**src/rtl/pll_lock_monitor.sv**
```systemverilog
// Multi-channel PLL lock supervisor: per-channel synchroniser, debounce
// qualification, acquisition timeout, loss-of-lock counting, combined status.
module pll_lock_monitor #(
  parameter int unsigned NUM_CH        = 2,
  parameter int unsigned SYNC_STAGES   = 3,
  parameter int unsigned STABLE_CYCLES = 16,
  parameter int unsigned LOCK_TIMEOUT  = 2500,
  parameter int unsigned CNT_W         = 8
) (
  input  logic                    clkin1,
  input  logic                    rst,
  input  logic [NUM_CH-1:0]       lock,
  input  logic                    clr,
  output logic [NUM_CH-1:0]       locked,
  output logic [NUM_CH-1:0]       lost,
  output logic [NUM_CH-1:0]       timeout,
  output logic [NUM_CH*CNT_W-1:0] loss_cnt,
  output logic                    all_locked,
  output logic                    chk_ok
);

  localparam int unsigned TMR_W = $clog2(LOCK_TIMEOUT + 1);
  localparam int unsigned STB_W = $clog2(STABLE_CYCLES + 1);

  typedef enum logic [1:0] {
    ST_WAIT   = 2'd0,
    ST_QUAL   = 2'd1,
    ST_LOCKED = 2'd2
  } state_t;

  logic [NUM_CH-1:0]                  sync_first;
  logic [SYNC_STAGES-2:0][NUM_CH-1:0] sync_rest;
  logic [NUM_CH-1:0]                  lock_s;

  // First synchroniser stage: captures the asynchronous lock, never reset
  always_ff @(posedge clkin1) begin
    sync_first <= lock;
  end

  // Remaining synchroniser stages, reset so lock_s starts at 0
  always_ff @(posedge clkin1) begin
    if (rst) begin
      sync_rest <= '0;
    end else begin
      sync_rest[0] <= sync_first;
      for (int s = 1; s < int'(SYNC_STAGES) - 1; s++) begin
        sync_rest[s] <= sync_rest[s-1];
      end
    end
  end

  assign lock_s = sync_rest[SYNC_STAGES-2];

  for (genvar i = 0; i < NUM_CH; i++) begin : g_ch
    state_t             state_q, state_d;
    logic [TMR_W-1:0]   timer_q, timer_d, timer_inc;
    logic [STB_W-1:0]   stb_q, stb_d;
    logic [CNT_W-1:0]   cnt_q, cnt_d, cnt_inc;
    logic               lost_q, lost_d;
    logic               tmo_q, tmo_d;
    logic               locked_q;

    // Per-channel state, timer, debounce count and sticky status registers
    always_ff @(posedge clkin1) begin
      if (rst) begin
        state_q  <= ST_WAIT;
        timer_q  <= '0;
        stb_q    <= '0;
        cnt_q    <= '0;
        lost_q   <= 1'b0;
        tmo_q    <= 1'b0;
        locked_q <= 1'b0;
      end else begin
        state_q  <= state_d;
        timer_q  <= timer_d;
        stb_q    <= stb_d;
        cnt_q    <= cnt_d;
        lost_q   <= lost_d;
        tmo_q    <= tmo_d;
        locked_q <= (state_d == ST_LOCKED);
      end
    end

    // Next-state logic; clr drops sticky status but a same-cycle event wins
    always_comb begin
      state_d   = state_q;
      timer_d   = timer_q;
      stb_d     = stb_q;
      lost_d    = clr ? 1'b0 : lost_q;
      tmo_d     = clr ? 1'b0 : tmo_q;
      cnt_d     = clr ? '0 : cnt_q;
      timer_inc = (timer_q == TMR_W'(LOCK_TIMEOUT)) ? timer_q : timer_q + TMR_W'(1);
      cnt_inc   = clr ? CNT_W'(1) : ((&cnt_q) ? cnt_q : cnt_q + CNT_W'(1));

      unique case (state_q)
        ST_WAIT: begin
          timer_d = timer_inc;
          if (lock_s[i]) begin
            stb_d   = STB_W'(1);
            state_d = (STABLE_CYCLES == 1) ? ST_LOCKED : ST_QUAL;
          end
        end
        ST_QUAL: begin
          timer_d = timer_inc;
          if (!lock_s[i]) begin
            state_d = ST_WAIT;
            stb_d   = '0;
          end else if (stb_q == STB_W'(STABLE_CYCLES - 1)) begin
            state_d = ST_LOCKED;
          end else begin
            stb_d = stb_q + STB_W'(1);
          end
        end
        ST_LOCKED: begin
          if (!lock_s[i]) begin
            state_d = ST_WAIT;
            timer_d = '0;
            stb_d   = '0;
            lost_d  = 1'b1;
            cnt_d   = cnt_inc;
          end
        end
        default: begin
          state_d = ST_WAIT;
          timer_d = '0;
          stb_d   = '0;
        end
      endcase

      // Acquisition window expiry while still waiting or qualifying
      if ((state_q != ST_LOCKED) && (timer_inc == TMR_W'(LOCK_TIMEOUT))) begin
        tmo_d = 1'b1;
      end
    end

    assign locked[i]                  = locked_q;
    assign lost[i]                    = lost_q;
    assign timeout[i]                 = tmo_q;
    assign loss_cnt[i*CNT_W +: CNT_W] = cnt_q;
  end

  assign all_locked = &locked;

  // Registered overall health for downstream reset release / status LED
  always_ff @(posedge clkin1) begin
    if (rst) begin
      chk_ok <= 1'b0;
    end else begin
      chk_ok <= all_locked & ~(|lost) & ~(|timeout);
    end
  end

endmodule

```
**config.mk**
```make
export PLATFORM = ihp-sg13g2
export DESIGN_NAME = pll_lock_monitor
export DESIGN_NICKNAME = d
export VERILOG_FILES = /design/src/rtl/pll_lock_monitor.sv
export SDC_FILE = /design/constraint.sdc
export NUM_CORES = 1
export LEC_CHECK = 0
export ABC_AREA = 1
export BUFFER_PORTS_ARGS = -buffer_cell sg13g2_buf_4
export CAP_MARGIN = 25
export CELL_PAD_IN_SITES_DETAIL_PLACEMENT = 1
export CELL_PAD_IN_SITES_GLOBAL_PLACEMENT = 1
export CORE_ASPECT_RATIO = 1.4
export CORE_MARGIN = 35
export CORE_UTILIZATION = 50
export CTS_CLUSTER_DIAMETER = 100
export DETAILED_ROUTE_END_ITERATION = 8
export GPL_TIMING_DRIVEN = 0
export PLACE_DENSITY_LB_ADDON = 0.1
export REMOVE_ABC_BUFFERS = 1
export SETUP_SLACK_MARGIN = 0.5
export SYNTH_ARGS = -nofsm -noshare
export SYNTH_HDL_FRONTEND = slang
export SYNTH_SLANG_ARGS = --single-unit
```
**constraint.sdc**
```tcl
create_clock -name clkin1 -period 2.6 [get_ports clkin1]
set_input_delay 0 -clock clkin1 [delete_from_list [all_inputs] [get_ports clkin1]]
set_output_delay 0 -clock clkin1 [all_outputs]
set_load 0.02 [all_outputs]
```
==> results of run 1 <==
[worst paths after layout]
| check | from | end | slack, ns | depth (start not counted) |
|---|---|---|---|---|
| worst max-delay path | g_ch[0].locked_q$_SDFF_PP0_ | g_ch[0].cnt_q[0]$_SDFFE_PP0P_ | 0.86 | 9 |
| worst min-delay path | lock[0] | sync_first[0]$_DFF_P_ | 0.14 | 2 |
| worst max register to register | g_ch[0].locked_q$_SDFF_PP0_ | g_ch[0].cnt_q[0]$_SDFFE_PP0P_ | 0.86 | 9 |
| worst min register to register | sync_first[0]$_DFF_P_ | sync_rest[0]$_SDFF_PP0_ | 0.26 | 1 |
[cell usage after synthesis (all sizes together), types with 2 or more instances]
cell type and count:
nand2 76, xor2 7, o21ai 15, nand3 23, a21oi 45, nor2 37, xnor2 7, buf 14
inv 54, a21o 2, a22oi 4, nand3b 2, nor2b 9, dfrbpq 65, nand4 4, nand2b 10
nor4 5, nor3 23
[routing by layer]
layer / wire length, um / share of wire / global-route usage / vias up
Metal5: 0 / 0 / 0 / -
Metal4: 144 / 0.012 / 0 / 0
Metal3: 4440 / 0.37 / 0.0697 / 32
Metal2: 7550 / 0.62 / 0.149 / 1312
Metal1: - / - / - / 1544
[flip-flops by register name (all words and copies together) (netlist names)]
name	flops
g_ch.timer_q	24
g_ch.cnt_q	16
g_ch.stb_q	10
g_ch.state_q	3
g_ch.lost_q	2
g_ch.tmo_q	2
lock_s	2
sync_first	2
sync_rest	2
chk_ok	1
g_ch.locked_q	1
[cell families (layout without fill, tap and decap cells)]
kind of cell    after synthesis  count (layout)  share of synthesized area
other cells                   1              65                    0.00120
flops                        65              65                      0.527
simple gates                190             190                      0.269
buf+inv                      68             132                     0.0678
xor+xnor                     14              14                     0.0336
compound gates               66              66                      0.101
[critical path, cell delays in order (launching register included)]
cell           delay, ns
dfrbpq_1            0.25
nand2_2             0.15
nor4_2              0.20
nand2b_2            0.11
nor3_2              0.14
nand2_1             0.14
nor2_2              0.11
nand2_1             0.07
a21oi_1             0.07
dlygate4sd3_1       0.38
[power by group]
| part | switching, W | internal [W] |
|---|---|---|
| Combinational | 0.0000413 | 0.0000198 |
| Clock | 0.000307 | 0.000480 |
| Sequential | 0.00000766 | 0.00137 |
[metrics by stage]
stage / worst slack, ns / util / hold slack (ns) / power (W) / cells
after floorplan: 1.37 / - / 0.0322 / 0.00142 / 454
after global placement: 1.15 / 0.590 / 0.0924 / 0.00144 / 482
after detailed placement: 1.03 / 0.598 / 0.0929 / 0.00144 / 495
after CTS: 0.889 / 0.646 / 0.121 / 0.00224 / 532
after global routing: 0.704 / 0.646 / 0.102 / 0.00229 / 532
final: 0.859 / 0.646 / 0.136 / 0.00222 / 532
[area by class of cell]
cell class / instances / area share
Inverter: 54 / 0.0411
Clock inverter: 15 / 0.0109
Sequential cell: 65 / 0.427
Timing Repair Buffer: 46 / 0.0780
Clock buffer: 17 / 0.0525
Tie cell: 65 / 0.0632
Multi-Input combinational cell: 270 / 0.327
[timing repair]
action,4_1_cts,5_1_grt
hold buffers,5,0
endpoints found under the hold margin,9,0
endpoints found under the setup margin,0,0
==> reports/summary.txt, run 1 <==
Dpl cell area: 6910 um^2
Ports: 29
Hold Path Class: in -> reg
Initial core utilization: 0.523
Initial detailed-routing violation count: 86
Crit-path max FO: 6
Final #Nets: 524
Largest cells by area after synthesis: dfrbpq_1, nand2_1, a21oi_1
WP data arrival: 1.96 ns
Mapped Area: 6050 um^2
Mapped Cells: 404
Fraction of layout cells with a size suffix above 1: 0.122
Startpoint class of the critical path: flip-flop
Final Setup Violations: 0
Fin Setup TNS: 0 ns
First-pass iteration count of the detailed router: 4
Tot GR Track Use: 0.0525
H-tree depth: 4
CP Capture Type: flip-flop
FF+latch area: 3180 um^2
Yosys reg bits: 65
Max-cap viol count: 0
Final instance area: 7460 um^2
Slew Viols, Final: 0
Leading cell type in the layout, fill and taps excluded: nand2_1
N_diodes: 0
Final hold viol count: 0
Post-synth top area share: 0.527
Max-fanout violation count: 1
Die width: 163 um
Fmax: 0.575 GHz
Synthesized area per cell: 15.0 um^2
Clock Path Buffers: 2
Fill count: 808
Final Cycle Share: 0.669
Via count: 2888
Register area share after synthesis: 0.527
Initial antenna violation count: 0
Synth warn: 1
Clock Skew: 0.00541 ns
Footprint of the multi-input gates: 2440 um^2
RSZ-0062 raised after global routing: no
Max transition margin: 0.892
Total gr overflow: 0
Worst EP required: 2.81 ns
Pin count of the biggest net entering global routing: 17
Global-route wire length before repair: 19300 um
Leading area contributor after synthesis: dfrbpq_1
Die Area: 32600 um^2
Pwr per Cell Area: 298 nW/um^2
Vias in the first global route: 2985
Clock Tree Root: buf_4
Worst Setup Path Type: reg -> reg
Commonest cells after routing, fill and taps aside: nand2_1, dfrbpq_1, tiehi
Routability cong.: 0.494
Clock Latency Late Sink: 0.33 ns
Port-buffer cells: 28
Avg Vias per Cell: 5.43
DRC: 0
Detailed Route WL: 12100 um
Violated checks: fanout limit
Ys flop type: dfrbpq_1
Die Y: 200 um
Worst-Margin Slew: 0.270 ns
Tap cell count: 0
Peak supply drop: 5.97 mV
Area Overhead vs Synth: 23.4%
CTS tree: done
Routed length per instance: 22.8 um
Post-DP HPWL: 8950 um
Core footprint: 11600 um^2
Distinct cells, synth: 28
Leakage: 232 nW
Antenna Nets Post-Route: 0
Setup bufs post-CTS: 0
# rows: 33
Post-route minimum period: 1.74 ns
CTS Buf Count: 17
Clock Pin Slew Worst Setup and Hold Paths: 0.03 ns
# resized after CTS: 0
Clk sinks: 65
Status: complete, but fails checks
(Power assumes the default switching activity.)
==> run 2: changes to the inputs <==
Settings changed: ABC_AREA 1 to 0, CORE_UTILIZATION 50 to 43.
Clock period 2.6 ns to 1.4 ns, I/O delays scaled along.
==> reports/summary.txt, run 2 <==
Leakage: 294 nW (+27%)
Mapped Area: 6160 um^2 (+1.9%)
Total gr overflow: 0 (unchanged)
Post-Place Worst Slack: -0.0284 ns (-1.06 ns)
Final Setup Violations: 0 (unchanged)
Clock Skew: 0.00370 ns (-0.00171 ns)
Max reg flops: 24 (unchanged)
Max-fanout violation count: 1 (unchanged)
Fmax: 0.870 GHz (+52%)
Initial detailed-routing violation count: 150 (+74%)
Sequential share of power: 0.611 (-0.007)
Commonest cells after routing, fill and taps aside: tiehi, buf_1, dfrbpq_1
# rows: 36 (+9.1%)
Footprint of the multi-input gates: 3020 um^2 (+23%)
Global-route wire length before repair: 21500 um (+11%)
Synthesized area per cell: 16.0 um^2 (+7.0%)
Distinct cells, synth: 32 (+14%)
First-pass iteration count of the detailed router: 4 (unchanged)
Cell depth of the worst hold path: 4 (+2)
CP Capture Type: flip-flop
Slew Viols, Final: 0 (unchanged)
Fraction of layout cells with a size suffix above 1: 0.297 (+0.175)
Routability cong.: 0.482 (-2.3%)
Via count: 3381 (+17%)
Max-cap viol count: 0 (unchanged)
Pin count of the biggest net entering global routing: 17 (unchanged)
Tot GR Track Use: 0.0516 (-0.000846)
WL Metal3: 5440 um (+22%)
Metal4 Wirelength: 333 um (+130%)
Die Area: 36200 um^2 (+11%)
CTS tree: done
DRC: 0 (unchanged)
Worst Setup Path Type: reg -> reg
Pwr per Cell Area: 467 nW/um^2 (+57%)
Cell with the most instances after synthesis: dfrbpq_1
WP data arrival: 1.35 ns (-0.61 ns)
Ports: 29 (unchanged)
Yosys reg bits: 65 (unchanged)
Post-route minimum period: 1.15 ns (-0.592 ns)
Sw Ratio: 0.166 (+0.00620)
Worst setup margin: 0.251 ns (-0.608 ns)
Leading cell type in the layout, fill and taps excluded: tiehi
Final cell count without fillers: 592 (+11%)
Register area share after synthesis: 0.517 (-0.00991)
Worst EP required: 1.60 ns (-1.21 ns)
Clock power frac: 0.356 (+0.002)
Hold Path Class: in -> reg
Largest cells by area after synthesis: dfrbpq_1, a21oi_1, nor2_1
Reg with most FFs: g_ch.timer_q
CP cell instances: buf_8 -> buf_16 -> nor2b_2 -> and4_2 -> buf_1 -> a21oi_2 -> xnor2_1 -> nor2_1
Initial core utilization: 0.449 (-0.0740)
Routed length per instance: 26.5 um (+16%)
Initial antenna violation count: 0 (unchanged)
Clk sinks: 65 (unchanged)
Worst-Margin Slew: 0.234 ns (-0.0362 ns)
Final Cycle Share: 0.821 (+0.151)
Detailed Route WL: 15700 um (+29%)
Clock Pin Slew Worst Setup and Hold Paths: 0.03 ns (about the same)
Comb power frac: 0.033 (+0.005)
Vias in the first global route: 3326 (+11%)
H-tree depth: 4 (unchanged)
Fill count: 900 (+11%)
Post-DP HPWL: 8840 um (-1.2%)
Crit-path max FO: 6 (unchanged)
Top cells by count, synth: dfrbpq_1, nor2_1, a21oi_1
Placed cells: 475 (-4.0%)
Antenna Nets Post-Route: 0 (unchanged)
Metal2 wire length: 9940 um (+32%)
Startpoint class of the critical path: flip-flop
Post-synth top area share: 0.517 (-0.00991)
Max transition margin: 0.907 (+0.0144)
Peak supply drop: 5.21 mV (-13%)
N_diodes: 0 (unchanged)
Crit-path slowest cell: and4_2
Leading area contributor after synthesis: dfrbpq_1
CTS Buf Count: 17 (unchanged)
Clock Path Buffers: 2 (unchanged)
Port-buffer cells: 28 (unchanged)
Clock Latency Late Sink: 0.34 ns (about the same)
Tap cell count: 0 (unchanged)
P_int: 0.00349 W (+87%)
Slowest stage delay, CP: 0.21 ns (-0.17 ns)
Status: complete, but fails checks
Final #Nets: 584 (+11%)
Area Overhead vs Synth: 45.6%
Clock Tree Root: buf_4
FF+latch area: 3230 um^2 (+1.3%)
Die Y: 212 um (+5.8%)
Worst R2R Path Depth: 8 (-1)
P_sw: 0.000695 W (+96%)
Ys flop type: dfrbpq_1
Die width: 171 um (+5.1%)
Core footprint: 13700 um^2 (+19%)
RSZ-0062 raised after global routing: yes
Violated checks: fanout limit
Avg Vias per Cell: 5.71 (+5.2%)
Top flop regs: g_ch.timer_q x24, g_ch.cnt_q x16, g_ch.stb_q x10
Mapped Cells: 385 (-4.7%)
Synth warn: 1 (unchanged)
Final hold viol count: 0 (unchanged)
-- run 2: changes by cell type in the layout (fill, tap and decap cells not counted), moves of 14 or more --
cell	before	now
a21oi_2	0	15
inv_1	64	28
buf_8	16	32
a21oi_1	45	26
o21ai_1	15	29
dfrbpq_2	0	23
buf_2	0	17
buf_1	13	57
dfrbpq_1	65	42
nand2_1	73	18
-- run 2: worst max-delay path, delay by kind of cell (launching register included) --
kind / cells / cell delay (ns)
AOI/OAI and AO/OA: 1 / 0.06
xor gates and xnor gates: 1 / 0.11
buffers and inverters: 3 / 0.23
DFF: 1 / 0.19
and+or+nand+nor: 3 / 0.41
-- run 2: repair_timing --
item                       4_1_cts  5_1_grt
hold endpoints to repair        12        0
pin swaps                       42       49
gates resized for setup         79       62
setup endpoints to repair       55       60
setup buffers                   45       35
hold buffers                     5        0
-- run 2: kinds of logic after synthesis --
| group | share of synthesized area |
|---|---|
| other cells | 0.00118 |
| mux | 0.00883 |
| compound gates | 0.122 |
| xor+xnor | 0.0283 |
| buf+inv | 0.0406 |
| flops | 0.517 |
| simple gates | 0.283 |
-- run 2: path summary, 6_finish.rpt --
path,to,slack [ns],from
worst min-delay path,g_ch[0].timer_q[6]$_SDFFE_PP0P_,0.05,rst
worst max register to register,g_ch[1].cnt_q[0]$_SDFFE_PP0P_,0.25,g_ch[1].state_q[1]$_SDFF_PP0_
worst min register to register,lock_s[0]$_SDFF_PP0_,0.27,sync_rest[0]$_SDFF_PP0_
worst max-delay path,g_ch[1].cnt_q[0]$_SDFFE_PP0P_,0.25,g_ch[1].state_q[1]$_SDFF_PP0_
-- run 2: per-stage QoR --
stage | hold WS [ns] | total power (W) | utilization | TNS (ns) | cell area [um^2]
after floorplan | 0.0322 | 0.00263 | - | 0 | 6460
after global placement | 0.0925 | 0.00266 | 0.501 | -0.0427 | 6870
after detailed placement | 0.0926 | 0.00267 | 0.510 | -0.0284 | 6990
after CTS | 0.0439 | 0.00416 | 0.606 | 0 | 8310
after global routing | 0.0587 | 0.00431 | 0.654 | 0 | 8970
final | 0.0515 | 0.00418 | 0.654 | 0 | 8970
-- run 2: layout make-up --
| class | count | share of cell area |
|---|---|---|
| sequential | 65 | 0.360 |
| clock inverter | 15 | 0.00910 |
| tie | 65 | 0.0526 |
| multi-input combinational | 284 | 0.336 |
| inverter | 16 | 0.0103 |
| clock buffer | 17 | 0.0437 |
| timing repair buffer | 130 | 0.188 |
-- run 2: per-layer routing --
layer,share of wire,track usage
Metal2,0.63,0.143
Metal3,0.35,0.0705
Metal4,0.021,0.000363
Metal5,0,0
-- run 2: power by group through the flow --
stage	sequential (W)	clock [W]	combinational (W)
floorplan	0.00257	0	0.0000585
global placement	0.00258	0	0.0000842
detailed placement	0.00258	0	0.0000932
CTS	0.00255	0.00150	0.000114
global route	0.00256	0.00160	0.000152
finish	0.00256	0.00149	0.000136
==> run 3: changes to the inputs <==
Settings changed: CORE_UTILIZATION 43 to 47.
Clock period 1.4 ns to 1.1 ns, I/O delays scaled along.
==> reports/summary.txt, run 3 (synthesis gave the netlist of run 2 again) <==
DRC: 0 (unchanged)
Hold_ws: 0.0390 ns (-0.0125 ns)
CP most frequent cell: buf_8
Clock Tree Root: buf_4
Slowest stage delay, CP: 0.20 ns (about the same)
Final Cycle Share: 1.08 (+0.257)
Max transition margin: 0.864 (-0.0422)
Antenna Nets Post-Route: 0 (unchanged)
N_diodes: 0 (unchanged)
Startpoint class of the critical path: flip-flop
Fill count: 790 (-12%)
Top flop regs: g_ch.timer_q x24, g_ch.cnt_q x16, g_ch.stb_q x10
Clock Pin Slew Worst Setup and Hold Paths: 0.04 ns (about the same)
Routability cong.: 0.494 (+2.4%)
Worst-Margin Slew: 0.340 ns (+0.106 ns)
Clock Skew: 0.00621 ns (+0.00251 ns)
Post-route minimum period: 1.19 ns (+0.0364 ns)
Reg with most FFs: g_ch.timer_q
Status: complete, but fails checks
Initial antenna violation count: 0 (unchanged)
Initial detailed-routing violation count: 325 (+120%)
CP Capture Type: flip-flop
Tap cell count: 0 (unchanged)
Violated checks: fanout limit, setup timing
WP data arrival: 1.36 ns (about the same)
Ports: 29 (unchanged)
First-pass iteration count of the detailed router: 4 (unchanged)
Tot GR Track Use: 0.0633 (+0.0117)
Worst Setup Path Type: reg -> reg
Via count: 3944 (+17%)
Commonest cells after routing, fill and taps aside: buf_1, tiehi, buf_8
Crit-path slowest cell: dfrbpq_2
Die Area: 34300 um^2 (-5.4%)
Peak supply drop: 14.7 mV (+180%)
Die Y: 205 um (-2.9%)
Fraction of layout cells with a size suffix above 1: 0.328 (+0.0307)
Worst EP required: 1.28 ns (-0.32 ns)
Final hold viol count: 0 (unchanged)
Clock Path Buffers: 2 (unchanged)
CTS tree: done
Vias in the first global route: 3541 (+6.5%)
Worst setup margin: -0.0852 ns (-0.336 ns)
Post-Place Worst Slack: -0.224 ns (-0.196 ns)
Fin Setup TNS: -1.03 ns (-1.03 ns)
CP cell instances: buf_8 -> buf_1 -> nand3b_1 -> buf_2 -> buf_8 -> inv_8 -> nor2_2 -> a221oi_1
Leading cell type in the layout, fill and taps excluded: buf_1
Final #Nets: 611 (+4.6%)
# rows: 35 (-2.8%)
Post-CTS Hold Fix Bufs: 4 (-1)
Die width: 167 um (-2.6%)
Global-route wire length before repair: 25000 um (+16%)
Detailed Route WL: 20400 um (+30%)
Final Setup Violations: 27 (+27)
Slew Viols, Final: 0 (unchanged)
Max-fanout violation count: 1 (unchanged)
Total gr overflow: 0 (unchanged)
Hold Path Class: in -> reg
RSZ-0062 raised after global routing: yes
Initial core utilization: 0.483 (+0.0335)
Post-DP HPWL: 9170 um (+3.7%)
Pwr per Cell Area: 575 nW/um^2 (+23%)
CTS Buf Count: 17 (unchanged)
Max-cap viol count: 0 (unchanged)
Max reg flops: 24 (unchanged)
Core footprint: 12800 um^2 (-6.9%)
Fmax: 0.844 GHz (-3.1%)
Port-buffer cells: 28 (unchanged)
Clk sinks: 65 (unchanged)
Routed length per instance: 32.9 um (+24%)
Leakage: 213 nW (-27%)
Pin count of the biggest net entering global routing: 17 (unchanged)
Clock Latency Late Sink: 0.34 ns (about the same)
Avg Vias per Cell: 6.37 (+12%)
Area Overhead vs Synth: 52.3%
H-tree depth: 4 (unchanged)
Crit-path max FO: 4 (-2)
[run 3: changes by cell type in the layout (fill, tap and decap cells not counted), sizes merged]
cell	before	now
buf	142	170
dlygate4sd3	5	4
[run 3: worst paths after layout]
check                                startpoint                         endpoint  slack [ns]  depth (start not counted)
setup / recovery  g_ch[1].state_q[1]$_SDFF_PP0_  g_ch[1].timer_q[6]$_SDFFE_PP0P_       -0.09                          8
hold reg to reg           sync_first[1]$_DFF_P_          sync_rest[1]$_SDFF_PP0_        0.27                          1
setup reg to reg  g_ch[1].state_q[1]$_SDFF_PP0_  g_ch[1].timer_q[6]$_SDFFE_PP0P_       -0.09                          8
hold / removal                              clr    g_ch[1].cnt_q[6]$_SDFFE_PP0P_        0.04                          4
[run 3: layout make-up]
type                    count  area [um^2]  share of cell area
flip-flops and latches     65         3270               0.349
repair buffers            157         2020               0.215
tie cells                  65          472              0.0503
clock buffers              17          392              0.0418
inverters                  16          114              0.0122
multi-input cells         284         3030               0.323
clock inverters            15         81.6             0.00870
[run 3: worst max-delay path, delay by kind of cell, from the launching register on]
kind            cells  cell delay, ns
compound gates      1            0.20
buf+inv             5            0.45
flops               1            0.20
simple gates        2            0.18
[run 3: routing by layer]
metal	global-route usage	vias to the layer above	wire [um]
Metal4	0	0	1620
Metal3	0.0793	220	6880
Metal5	0	-	0
Metal2	0.186	1936	11900
Metal1	-	1788	-
[run 3: through the flow]
step | power, W | std cells | instance area [um^2] | util
after floorplan | 0.00335 | 430 | 6460 | -
after global placement | 0.00339 | 458 | 6870 | 0.538
after detailed placement | 0.00340 | 477 | 7010 | 0.549
after CTS | 0.00531 | 589 | 8730 | 0.684
after global routing | 0.00554 | 619 | 9390 | 0.735
final | 0.00540 | 619 | 9390 | 0.735
[run 3: power breakdown]
part | total, W | internal [W] | switching [W]
Combinational | 0.000191 | 0.0000639 | 0.000127
Clock | 0.00195 | 0.00114 | 0.000813
Sequential | 0.00326 | 0.00324 | 0.0000169
[run 3: repair_timing]
action                     4_1_cts  5_1_grt
pin swaps                       41       43
setup buffers                   76       30
resized for setup              126       73
setup endpoints to repair       83       83
hold endpoints to repair        11        1
